`src/rtl/trap_pkg.sv`:
```
// -----------------------------------------------------------------------------
// trap_pkg
// Shared definitions for the trap sequencer and the CSR unit.
//   - Exception cause codes (4-bit mcause exception code field).
//   - Machine external interrupt mcause value (XLEN=32 form).
//   - Bit positions of the exception request vector fed to trap_prio_enc.
//   - FSM state encoding of trap_ctrl.
// -----------------------------------------------------------------------------
package trap_pkg;

    localparam int CODE_W = 4;

    localparam logic [CODE_W-1:0] CAUSE_ILLEGAL = 4'd2;
    localparam logic [CODE_W-1:0] CAUSE_EBREAK  = 4'd3;
    localparam logic [CODE_W-1:0] CAUSE_LD_MIS  = 4'd4;
    localparam logic [CODE_W-1:0] CAUSE_ST_MIS  = 4'd6;
    localparam logic [CODE_W-1:0] CAUSE_ECALL_M = 4'd11;

    // Full mcause for a machine external interrupt: interrupt bit + code 11.
    localparam logic [31:0]       CAUSE_IRQ_MEXT = 32'h8000_000B;
    localparam logic [CODE_W-1:0] CAUSE_IRQ_CODE = CAUSE_IRQ_MEXT[CODE_W-1:0];

    // Exception request vector layout.
    localparam int EXC_W       = 5;
    localparam int EXC_ILLEGAL = 4;
    localparam int EXC_EBREAK  = 3;
    localparam int EXC_ECALL   = 2;
    localparam int EXC_LD_MIS  = 1;
    localparam int EXC_ST_MIS  = 0;

    typedef enum logic [2:0] {
        ST_IDLE   = 3'd0,
        ST_DRAIN  = 3'd1,
        ST_COMMIT = 3'd2,
        ST_REDIR  = 3'd3,
        ST_MRET   = 3'd4
    } trap_state_e;

endpackage

```
`src/rtl/trap_prio_enc.sv`:
```
// -----------------------------------------------------------------------------
// trap_prio_enc
// Combinational priority encoder for synchronous exceptions.
// Priority (high to low): illegal > ebreak > ecall > ld_misalign > st_misalign.
// Ports:
//   i_exc   in  EXC_W   exception requests, bit layout from trap_pkg
//   o_code  out CODE_W  cause code of the winning request (0 when none)
//   o_any   out 1       at least one request is active
// -----------------------------------------------------------------------------
module trap_prio_enc
    import trap_pkg::*;
(
    input  logic [EXC_W-1:0]  i_exc,
    output logic [CODE_W-1:0] o_code,
    output logic              o_any
);

    always_comb begin
        o_code = '0;
        o_any  = |i_exc;
        if (i_exc[EXC_ILLEGAL]) begin
            o_code = CAUSE_ILLEGAL;
        end else if (i_exc[EXC_EBREAK]) begin
            o_code = CAUSE_EBREAK;
        end else if (i_exc[EXC_ECALL]) begin
            o_code = CAUSE_ECALL_M;
        end else if (i_exc[EXC_LD_MIS]) begin
            o_code = CAUSE_LD_MIS;
        end else if (i_exc[EXC_ST_MIS]) begin
            o_code = CAUSE_ST_MIS;
        end
    end

endmodule

```
`src/rtl/trap_ctrl.sv`:
```
// -----------------------------------------------------------------------------
// trap_ctrl
// Trap sequencer upstream of the CSR unit. Picks the highest-priority
// synchronous exception, drains the pipeline for DRAIN_CYCLES cycles, pulses
// trap_enter with the saved PC/cause, then redirects fetch to mtvec. MRET is
// sequenced in a single cycle: mret_exec + redirect to mepc.
//
// Optional feature macro: TRAP_IRQ_EN (adds ext_irq/mie_in and takes machine
// external interrupts from IDLE; synchronous exceptions win in the same cycle).
//
// Strobe semantics: trap_enter, mret_exec and redirect_valid are one-cycle
// pulses with no back-pressure; trap_pc/trap_cause are meaningful only with
// trap_enter and redirect_pc only with redirect_valid, and read 0 otherwise.
// Requests (exc_*, mret_req, interrupt) are sampled only in IDLE, never queued.
//
// Ports:
//   clk, rst                       clock, asynchronous active-low reset
//   exc_illegal..exc_st_misalign   synchronous exception requests
//   exc_pc                         PC of the requesting instruction
//   mret_req                       MRET decoded
//   mtvec_in, mepc_in              trap vector / saved PC from the CSR unit
//   ext_irq, mie_in                interrupt request / mstatus.MIE (macro only)
//   flush, stall                   pipeline control
//   trap_enter, trap_pc, trap_cause  trap commit to the CSR unit
//   mret_exec                      MRET commit to the CSR unit
//   redirect_valid, redirect_pc    fetch redirect
//   dbg_state                      current FSM state
// -----------------------------------------------------------------------------
module trap_ctrl
    import trap_pkg::*;
#(
    parameter int XLEN         = 32,
    parameter int DRAIN_CYCLES = 2
) (
    input  logic            clk,
    input  logic            rst,
    input  logic            exc_illegal,
    input  logic            exc_ebreak,
    input  logic            exc_ecall,
    input  logic            exc_ld_misalign,
    input  logic            exc_st_misalign,
    input  logic [XLEN-1:0] exc_pc,
    input  logic            mret_req,
    input  logic [XLEN-1:0] mtvec_in,
    input  logic [XLEN-1:0] mepc_in,
`ifdef TRAP_IRQ_EN
    input  logic            ext_irq,
    input  logic            mie_in,
`endif
    output logic            flush,
    output logic            stall,
    output logic            trap_enter,
    output logic [XLEN-1:0] trap_pc,
    output logic [XLEN-1:0] trap_cause,
    output logic            mret_exec,
    output logic            redirect_valid,
    output logic [XLEN-1:0] redirect_pc,
    output trap_state_e     dbg_state
);

    localparam int CNT_W = $clog2(DRAIN_CYCLES + 1);

    trap_state_e       r_state;
    trap_state_e       w_next_state;
    logic [CNT_W-1:0]  r_cnt;
    logic [CODE_W-1:0] r_code;
    logic              r_irq;
    logic [XLEN-1:0]   r_pc;

    logic [EXC_W-1:0]  w_exc_vec;
    logic [CODE_W-1:0] w_exc_code;
    logic              w_any_exc;
    logic              w_take_irq;
    logic              w_start;
    logic [XLEN-1:0]   w_cause;

    assign w_exc_vec = {exc_illegal, exc_ebreak, exc_ecall,
                        exc_ld_misalign, exc_st_misalign};

    trap_prio_enc u_prio_enc (
        .i_exc  (w_exc_vec),
        .o_code (w_exc_code),
        .o_any  (w_any_exc)
    );

`ifdef TRAP_IRQ_EN
    assign w_take_irq = ext_irq & mie_in;
`else
    assign w_take_irq = 1'b0;
`endif

    // A trap sequence starts from IDLE on any exception or enabled interrupt.
    assign w_start = (r_state == ST_IDLE) && (w_any_exc || w_take_irq);

    // State register
    always_ff @(posedge clk or negedge rst) begin
        if (!rst) begin
            r_state <= ST_IDLE;
        end else begin
            r_state <= w_next_state;
        end
    end

    // Capture registers and drain counter
    always_ff @(posedge clk or negedge rst) begin
        if (!rst) begin
            r_cnt  <= '0;
            r_code <= '0;
            r_irq  <= 1'b0;
            r_pc   <= '0;
        end else if (w_start) begin
            r_cnt  <= CNT_W'(DRAIN_CYCLES);
            // Exceptions outrank the interrupt in the same cycle.
            r_code <= w_any_exc ? w_exc_code : CAUSE_IRQ_CODE;
            r_irq  <= ~w_any_exc;
            r_pc   <= exc_pc;
        end else if (r_state == ST_DRAIN) begin
            r_cnt  <= r_cnt - CNT_W'(1);
        end
    end

    // Next-state logic. MRET arriving with an exception is dropped.
    always_comb begin
        w_next_state = r_state;
        case (r_state)
            ST_IDLE: begin
                if (w_any_exc || w_take_irq) begin
                    w_next_state = ST_DRAIN;
                end else if (mret_req) begin
                    w_next_state = ST_MRET;
                end
            end
            ST_DRAIN: begin
                if (r_cnt == CNT_W'(1)) begin
                    w_next_state = ST_COMMIT;
                end
            end
            ST_COMMIT: w_next_state = ST_REDIR;
            ST_REDIR:  w_next_state = ST_IDLE;
            ST_MRET:   w_next_state = ST_IDLE;
            default:   w_next_state = ST_IDLE;
        endcase
    end

    // mcause: zero-extended code, interrupt flag in the MSB.
    always_comb begin
        w_cause              = '0;
        w_cause[CODE_W-1:0]  = r_code;
        w_cause[XLEN-1]      = r_irq;
    end

    // Output logic (Moore, plus mtvec/mepc pass-through while redirecting)
    always_comb begin
        flush          = 1'b0;
        stall          = 1'b0;
        trap_enter     = 1'b0;
        trap_pc        = '0;
        trap_cause     = '0;
        mret_exec      = 1'b0;
        redirect_valid = 1'b0;
        redirect_pc    = '0;
        case (r_state)
            ST_DRAIN: begin
                flush = 1'b1;
                stall = 1'b1;
            end
            ST_COMMIT: begin
                flush      = 1'b1;
                stall      = 1'b1;
                trap_enter = 1'b1;
                trap_pc    = r_pc;
                trap_cause = w_cause;
            end
            ST_REDIR: begin
                // mtvec is read one cycle after trap_enter so a CSR write
                // performed on the commit cycle is already visible.
                stall          = 1'b1;
                redirect_valid = 1'b1;
                redirect_pc    = mtvec_in;
            end
            ST_MRET: begin
                flush          = 1'b1;
                stall          = 1'b1;
                mret_exec      = 1'b1;
                redirect_valid = 1'b1;
                redirect_pc    = mepc_in;
            end
            default: ;
        endcase
    end

    assign dbg_state = r_state;

endmodule

```
`config.mk`:
```
export PLATFORM = ihp-sg13g2
export DESIGN_NAME = trap_ctrl
export DESIGN_NICKNAME = d
export VERILOG_FILES = /design/src/rtl/trap_pkg.sv /design/src/rtl/trap_prio_enc.sv /design/src/rtl/trap_ctrl.sv
export SDC_FILE = /design/constraint.sdc
export NUM_CORES = 1
export LEC_CHECK = 0
export BUFFER_PORTS_ARGS = -buffer_cell sg13g2_buf_2
export CAP_MARGIN = 20
export CORE_UTILIZATION = 45
export DETAILED_ROUTE_END_ITERATION = 10
export PLACE_DENSITY = 0.84
export SETUP_SLACK_MARGIN = 0.5
export SLEW_MARGIN = 20
export SYNTH_ARGS = -nofsm -noshare
export SYNTH_HDL_FRONTEND = slang
export SYNTH_SLANG_ARGS = --single-unit
```
`constraint.sdc`:
```
create_clock -name clk -period 1.7 [get_ports clk]
set_input_delay 0.425 -clock clk [delete_from_list [all_inputs] [get_ports clk]]
set_output_delay 0.425 -clock clk [all_outputs]
set_load 0.01 [all_outputs]
```
# Word level (Yosys, flattened, before mapping)
# Index checks and enable logic that the tools add are counted.
[word_totals]
reg_bits = 42
in_bits = 104
out_inout_bits = 104
[op_classes]
addsub = 1
n_eq_ne = 7
n_mux = 20
n_bitwise = 1
n_reduce_logical = 8
[op_table]
columns = ["op", "n"]
rows = [
  ["two-way mux 32 bit", 2],
  ["one-hot mux 32 bit (2 select lines)", 1],
  ["two-way mux 4 bit", 5],
  ["two-way mux 3 bit", 4],
  ["one-hot mux 3 bit (3 select lines)", 1],
  ["== test 3 x 2 -> 1 bit, second input constant", 2],
  ["two-way mux 1 bit", 5],
  ["OR reduction 5 bit", 1],
  ["two-way mux 2 bit", 2],
  ["OR reduction 4 bit", 1],
  ["== test 3 x 1 -> 1 bit, second input constant", 1],
  ["== test 3 bit, second input constant", 1],
  ["logical NOT 3 bit", 1],
  ["inequality test 3 bit, second input constant", 1],
  ["OR reduction 3 bit", 1],
  ["== test 2 x 1 -> 1 bit, second input constant", 1],
  ["inequality test 2 x 1 -> 1 bit, second input constant", 1],
  ["AND reduction 2 bit", 1],
  ["nonzero test 2 bit", 1],
  ["OR reduction 2 bit", 1],
  ["subtractor 2 x 1 -> 2 bit, second input constant", 1],
  ["logical AND 1 bit", 1],
  ["inverter 1 bit", 1],
]

# Longest topological paths before layout
# Gate-level depths: netlist of run 1.
[depth]
ltp_word = 6
depth_mapped = 5
mapped_depth_nobuf = 3

# Cells and area by module
# A second synthesis of run 1 with hierarchy kept.
[hier_totals]
cells_unflattened = 298
area_unflattened_um2 = 4839.0
[modules_own_cells]
columns = ["module", "n_inst", "cells_per_inst", "area_per_inst_um2", "seq_area_each_um2"]
rows = [
  ["trap_ctrl", 1, 288, 4755.5, 2057.5],
  ["trap_prio_enc", 1, 10, 83.5, 0.0],
]

# Worst setup path after synthesis of run 1
# No wires, ideal clock.
[synth_timing]
kind = "reg2out"
startpoint = "register r_state[1] (netlist: dbg_state[1])"
endpoint = "output redirect_pc[10]"
arrival_time_ns = 0.779
required_time_ns = 1.275
setup_slack_ns = 0.496
stages_incl_launch_ff = 6
path_buffers = 3
cell_sequence = "dfrbpq_1 buf_4 nand3b_1 buf_2 buf_2 o21ai_1"
[synth_via]
elab_chain_len = 2
elab_cells_between_ends = 3
[synth_rtl]
columns = ["element", "line", "rtl"]
rows = [
  ["start, declared", "trap_ctrl.sv:63", "trap_state_e r_state;"],
  ["start signal, assigned", "trap_ctrl.sv:100", "r_state <= w_next_state;"],
  ["== test 3 bit or == test 3 x 2 -> 1 bit (tied branches)", "trap_ctrl.sv:162", "case (r_state)"],
  ["one-hot mux 32 bit (2 select lines) *", "trap_ctrl.sv:162", ""],
  ["end, declared", "trap_ctrl.sv:57", "output logic [XLEN-1:0] redirect_pc,"],
]
# Every way passes the cells marked *; elsewhere a longest branch is shown, timed or not.

# Worst setup path in the final report of run 1
[layout_timing]
startpoint = "register r_state[0] (netlist: dbg_state[0])"
endpoint = "output trap_pc[5]"
[layout_via]
elab_chain_len = 2
[layout_rtl]
columns = ["element", "line", "rtl"]
rows = [
  ["== test 3 x 2 -> 1 bit", "trap_ctrl.sv:162", ""],
  ["two-way mux 32 bit", "trap_ctrl.sv:162", ""],
  ["end, declared", "trap_ctrl.sv:53", "output logic [XLEN-1:0] trap_pc,"],
]
# No other way between the ends.

==> out/qor.yml, run 1 <==
run_status:
  status: "complete, no violations"
timing:
  period_share: 0.871
  fanout_violations: 0
  min_period_ps: 1480
  worst_slew_pin_slew_ps: 252
  setup_viol: 0
  max_freq_ghz: 0.675
  rsz0062_at_grt: "yes"
  max_slew_margin: 0.899
  fin_ws_ps: 219
  whs_ps: 281
  drv_slew: 0
  finalHoldViolCount: 0
  fin_setup_tns_ps: 0
  skew_ps: 2.77
hold_path:
  min_path_type: "flip-flop to flip-flop"
clock_network:
  clk_latency_ps: 220
  cts-root-buf: "buf_4"
  clk_pin_slew_ps: 40
  cts.sinks: 42
  htreeDepth: 3
  cts_tree: "built"
  clockBufferDepth: 2
  cts_buffers: 9
yosys:
  syn_inst: 305
  synth-seq-cells: 42
  yosysSeqAreaShare: 0.427
  syn_area_um2: 4820
  synth_top_cell_by_area: "dfrbpq_1"
  yosysUniqueCellTypes: 32
  yosysMostFrequentCell: "dfrbpq_1"
  yosys-top-cells-area: "dfrbpq_1 43%, mux2_1 12%, o21ai_1 7.1%"
  yosysTopAreaCellShare: 0.427
  yosys_warnings: 1
  synth-main-ff-cell: "dfrbpq_1"
  netlist_top_cells_count: "42 x dfrbpq_1, 38 x o21ai_1, 36 x inv_1"
  avgSynthCellArea_um2: 15.8
floorplan:
  coreArea_um2: 10500
  dieArea_um2: 19200
  num_tap_cells: 0
  rows: 27
  ios: 208
  fp.dieW_um: 139
  die_h_um: 139
  initial_core_util: 0.458
critical_path:
  endpoint_kind: "output port"
  crit_required_ps: 1270
  cp.arrival_ps: 1060
  crit_fanout: 6
  crit_type: "flip-flop to output port"
  start_kind: "flip-flop"
cells_and_area:
  final_util: 0.697
  drive_above_1_share: 0.448
  seq_area_um2: 2060
  antennaDiodeCount: 0
  syn_to_final_growth_pct: 52.3
  multi_input_area_um2: 1990
  final_nets: 643
  n_fill_cell: 483
grt:
  grt_start_max_net_pins: 9
  track_usage: 0.0957
  grt_pass1_vias: 2891
  antenna_found_initial: 0
  grt_pass1_wl_um: 20600
  grt_remaining_overflow: 0
job:
  drv_cap: 0
place:
  post-place-ws_ps: 237
  port_buffers: 180
  gp_congestion: 0.630
  dp_hpwl_um: 11400
detailed_routing:
  dr.pass1.iters: 5
  vias: 2878
  wirelength_um: 14300
  drt_iter0_markers: 131
  avgViaCountPerCell: 5.30
  drc_errors: 0
  wl_per_cell_um: 26.4
  ant_nets: 0
pwr:
  ir_worst_vdd_mv: 6.83
  power.leakage_nw: 273
  p_per_area_nw_per_um2: 618
[worst max-delay path, cell delays in order (launching register included)]
cell and delay (ps):
dfrbpq_2 220, nand2b_2 130, nor2_2 110, buf_8 130, buf_8 80, and2_1 90
buf_2 90
[through the flow]
step / total power, mW / area, um2 / std cells
floorplan: 3.19 / 5020 / 331
global placement: 3.47 / 6350 / 501
detailed placement: 3.53 / 6350 / 501
CTS: 4.27 / 6990 / 533
global route: 4.77 / 7340 / 543
finish: 4.54 / 7340 / 543
[logic make-up after synthesis]
group                  count (synthesis)  synth area share
multiplexers                          32             0.120
AO/OA/AOI/OAI                         46            0.0910
XOR/XNOR                               2           0.00602
flip-flops                            42             0.427
other                                  1           0.00150
buffers and inverters                 84             0.164
AND/OR/NAND/NOR                       98             0.190
[layout make-up]
type / instances / area share
multi-input cells: 178 / 0.271
clock buffers: 9 / 0.0178
clock inverters: 6 / 0.00445
tie cells: 27 / 0.0267
flip-flops and latches: 42 / 0.281
repair buffers: 245 / 0.372
inverters: 36 / 0.0267
[registers in the layout, indices dropped and copies added, names as in the netlist]
register and flops:
dbg_state 3, r_pc 32, r_irq 1, r_cnt 2, r_code 4
[layer usage]
metal | global-route usage | wire [um] | up-vias
Metal1 | - | - | 1462
Metal2 | 0.243 | 7280 | 1315
Metal3 | 0.150 | 6520 | 101
Metal4 | 0.00170 | 510 | 0
Metal5 | 0 | 0 | -
[path summary, 6_finish.rpt]
| path | slack, ps | start | to | cells past startpoint |
|---|---|---|---|---|
| setup / recovery | 220 | dbg_state[0] | trap_pc[5] | 6 |
| hold / removal | 280 | r_irq | r_irq | 1 |
| setup reg to reg | 470 | dbg_state[0] | r_pc[18] | 8 |
| hold reg to reg | 280 | r_irq | r_irq | 1 |
| max in group asynchronous | 810 | rst | r_pc[23] | 3 |
| min in group asynchronous | 440 | rst | r_pc[9] | 1 |
[where the power goes]
group | internal, mW | switching (mW)
combinational | 1.19 | 0.777
sequential | 1.98 | 0.166
clock | 0.205 | 0.224
total | 3.37 | 1.17
[repair_timing]
item,4_1_cts,5_1_grt
setup buffers,17,10
resized for setup,57,30
hold buffers,0,0
endpoints found under the setup margin,102,108
pin swaps,28,15
[cell usage in the layout (no fill, tap or decap)]
cell,netlist,layout
a21o_1,1,1
a21oi_1,3,3
a21oi_2,1,1
a221oi_1,2,2
a22oi_1,1,1
and2_1,35,35
and3_1,1,1
buf_1,30,23
buf_16,3,6
buf_2,7,191
buf_4,1,12
buf_8,7,22
dfrbpq_1,42,39
dfrbpq_2,0,3
inv_1,36,42
mux2_1,32,32
nand2_1,2,2
nand2b_1,1,1
nand2b_2,1,1
nand3_1,33,33
nand3b_1,3,3
nand4_1,1,1
nor2_1,6,5
nor2_2,2,3
nor2b_1,2,2
nor3_1,5,2
nor3_2,1,4
nor4_1,1,1
o21ai_1,38,38
or2_1,2,2
or3_1,2,2
tielo,1,27
xnor2_1,2,2
Note: power is estimated with default switching activity, not from simulation.
==> run 2, diff against run 1 <==
--- a/config.mk
+++ b/config.mk
@@ -8,6 +8,7 @@
 export BUFFER_PORTS_ARGS = -buffer_cell sg13g2_buf_2
 export CAP_MARGIN = 20
 export CORE_UTILIZATION = 45
+export CTS_BUF_LIST = sg13g2_buf_16
 export DETAILED_ROUTE_END_ITERATION = 10
 export PLACE_DENSITY = 0.84
 export SETUP_SLACK_MARGIN = 0.5
==> run 2 against run 1 <==
  * Critical endpoint is now trap_pc[12]
  * Count of clock-buffer cells in the layout did not move
  * Non-clock buffer count fell by 1
  * Sequential power barely moved
  * Worst hold slack got worse by 6.8 ps
  * Utilization rose by 2.3 points
  * Final cell count fell by 0.18%
  * First-iteration DRC count rose by 5.3%
  * Combinational power barely moved
  * Largest power group unchanged
  * Wire length rose by 0.43%
  * Setup slack improved by 68 ps
  * Flip-flop and latch count did not move
==> out/qor.yml, run 2 (same netlist as run 1, synthesis figures left out) <==
run_status:
  status: "complete, no violations"  # unchanged
clock_network:
  cts_buffers: 9  # unchanged
  cts.sinks: 42  # unchanged
  htreeDepth: 3  # unchanged
  clk_pin_slew_ps: 20  # was 40 ps
  cts_tree: "built"  # unchanged
  cts-root-buf: "buf_16"  # was buf_4
  clockBufferDepth: 2  # unchanged
  clk_latency_ps: 160  # was 220 ps
detailed_routing:
  wirelength_um: 14400  # was 14300 um
  ant_nets: 0  # unchanged
  drt_iter0_markers: 138  # was 131
  avgViaCountPerCell: 5.18  # was 5.30
  vias: 2810  # was 2878
  dr.pass1.iters: 4  # was 5
  wl_per_cell_um: 26.5  # was 26.4 um
  drc_errors: 0  # unchanged
floorplan:
  num_tap_cells: 0  # unchanged
  rows: 27  # unchanged
  initial_core_util: 0.458  # unchanged
  coreArea_um2: 10500  # unchanged
  ios: 208  # unchanged
  die_h_um: 139  # unchanged
  dieArea_um2: 19200  # unchanged
  fp.dieW_um: 139  # unchanged
place:
  dp_hpwl_um: 11400  # unchanged
  port_buffers: 180  # unchanged
  gp_congestion: 0.630  # unchanged
timing:
  period_share: 0.831  # was 0.871
  drv_slew: 0  # unchanged
  skew_ps: 2.47  # was 2.77 ps
  max_slew_margin: 0.892  # was 0.899
  min_period_ps: 1410  # was 1480 ps
  fanout_violations: 0  # unchanged
  worst_slew_pin_slew_ps: 270  # was 252 ps
  rsz0062_at_grt: "yes"  # unchanged
  fin_setup_tns_ps: 0  # unchanged
  max_freq_ghz: 0.708  # was 0.675 GHz
  finalHoldViolCount: 0  # unchanged
  whs_ps: 274  # was 281 ps
  setup_viol: 0  # unchanged
hold_path:
  min_to: "r_irq"  # unchanged
  min_from: "r_irq"  # unchanged
  min_path_type: "flip-flop to flip-flop"  # unchanged
  worstHoldPathCells: 1  # unchanged
cells_and_area:
  n_fill_cell: 458  # was 483
  antennaDiodeCount: 0  # unchanged
  regMostFlops: "r_pc"  # unchanged
  final_common_cell: "buf_2"  # unchanged
  drive_above_1_share: 0.448  # about the same
  seq_area_um2: 2060  # unchanged
  syn_to_final_growth_pct: 57.2  # was 52.3%
  final_cell_mix: "191 x buf_2, 42 x inv_1, 39 x dfrbpq_1"  # unchanged
  largest_reg_flops: 32  # unchanged
  multi_input_area_um2: 1990  # unchanged
  final_nets: 642  # was 643
grt:
  grt_remaining_overflow: 0  # unchanged
  antenna_found_initial: 0  # unchanged
  grt_pass1_wl_um: 20900  # was 20600 um
  track_usage: 0.0975  # was 0.0957
  grt_pass1_vias: 2908  # was 2891
  grt_start_max_net_pins: 9  # unchanged
critical_path:
  slowest_delay_ps: 200  # was 220 ps
  cp.arrival_ps: 990  # was 1060 ps
  crit_slowest_cell: "dfrbpq_2"  # unchanged
  endpoint_kind: "output port"  # unchanged
  crit_chain: "nand2b_2, nor2_2, buf_8, buf_8, and2_1, buf_2"  # unchanged
  r2r_end: "r_pc[18]"  # unchanged
  start_kind: "flip-flop"  # unchanged
  critPathMostFrequentCell: "buf_8"  # unchanged
  reg2reg_slack_ps: 470  # about the same
  crit-reg2reg-launch: "dbg_state[0]"  # unchanged
  r2r.worst_path.cells: 8  # unchanged
  crit_type: "flip-flop to output port"  # unchanged
  crit_required_ps: 1270  # about the same
  crit_fanout: 8  # was 6
pwr:
  p_per_area_nw_per_um2: 687  # was 618 nW/um2
  power.total_mw: 5.21  # was 4.54 mW
  ir_worst_vdd_mv: 7.48  # was 6.83 mV
  power.leakage_nw: 267  # was 273 nW
job:
  drv_cap: 0  # unchanged
## run 2: changes by cell type in the layout (fill, tap and decap cells not counted)
cell / delta
buf_1: -1
buf_16: +8
buf_4: -8
## run 2: area by class of cell
| cell class | count | share of cell area |
|---|---|---|
| Clock buffer | 9 | 0.0538 |
| Inverter | 36 | 0.0258 |
| Multi-Input combinational cell | 178 | 0.263 |
| Timing Repair Buffer | 244 | 0.356 |
| Clock inverter | 6 | 0.00431 |
| Sequential cell | 42 | 0.272 |
| Tie cell | 27 | 0.0258 |
## run 2: layer usage
layer | track usage | wire (um) | part of all wire | vias to the layer above
Metal5 | 0 | 0 | 0 | -
Metal4 | 0.00316 | 522 | 0.036 | 0
Metal3 | 0.150 | 6480 | 0.45 | 80
Metal2 | 0.249 | 7370 | 0.51 | 1271
Metal1 | - | - | - | 1459
## run 2: what timing repair did
item                                    in CTS  in global routing
pin swaps                                   35                 11
endpoints found under the setup margin     101                104
setup buffers                               18                  8
endpoints found under the hold margin        0                  0
hold buffers                                 0                  0
resized for setup                           57                 27
## run 2: stage by stage
stage | util | std cells | instance area (um2) | setup WS [ps]
floorplan | - | 331 | 5020 | 505
global placement | 0.603 | 501 | 6350 | 299
detailed placement | 0.603 | 501 | 6350 | 237
CTS | 0.691 | 534 | 7280 | 314
global route | 0.720 | 542 | 7580 | 239
finish | 0.720 | 542 | 7580 | 287
## run 2: critical path, delay by kind of cell, from the launching register on
family / cells / cell delay [ps]
AND/OR/NAND/NOR: 3 / 350
flip-flops: 1 / 200
buffers and inverters: 3 / 290
## run 2: worst max path at each step
stage                             from             to  slack [ps]  cells after the start
after floorplan           dbg_state[0]  trap_cause[2]         510                      4
after global placement    dbg_state[0]    trap_pc[23]         300                      6
after detailed placement  dbg_state[1]    trap_pc[24]         240                      6
after CTS                 dbg_state[0]    trap_pc[24]         310                      6
after global routing      dbg_state[0]    trap_pc[12]         240                      6
final                     dbg_state[0]    trap_pc[12]         290                      6
## run 2: where the power goes
group | total [mW] | internal, mW | switching (mW)
Sequential | 2.15 | 1.99 | 0.167
Clock | 1.10 | 0.779 | 0.324
Combinational | 1.96 | 1.18 | 0.776
Total | 5.21 | 3.95 | 1.27
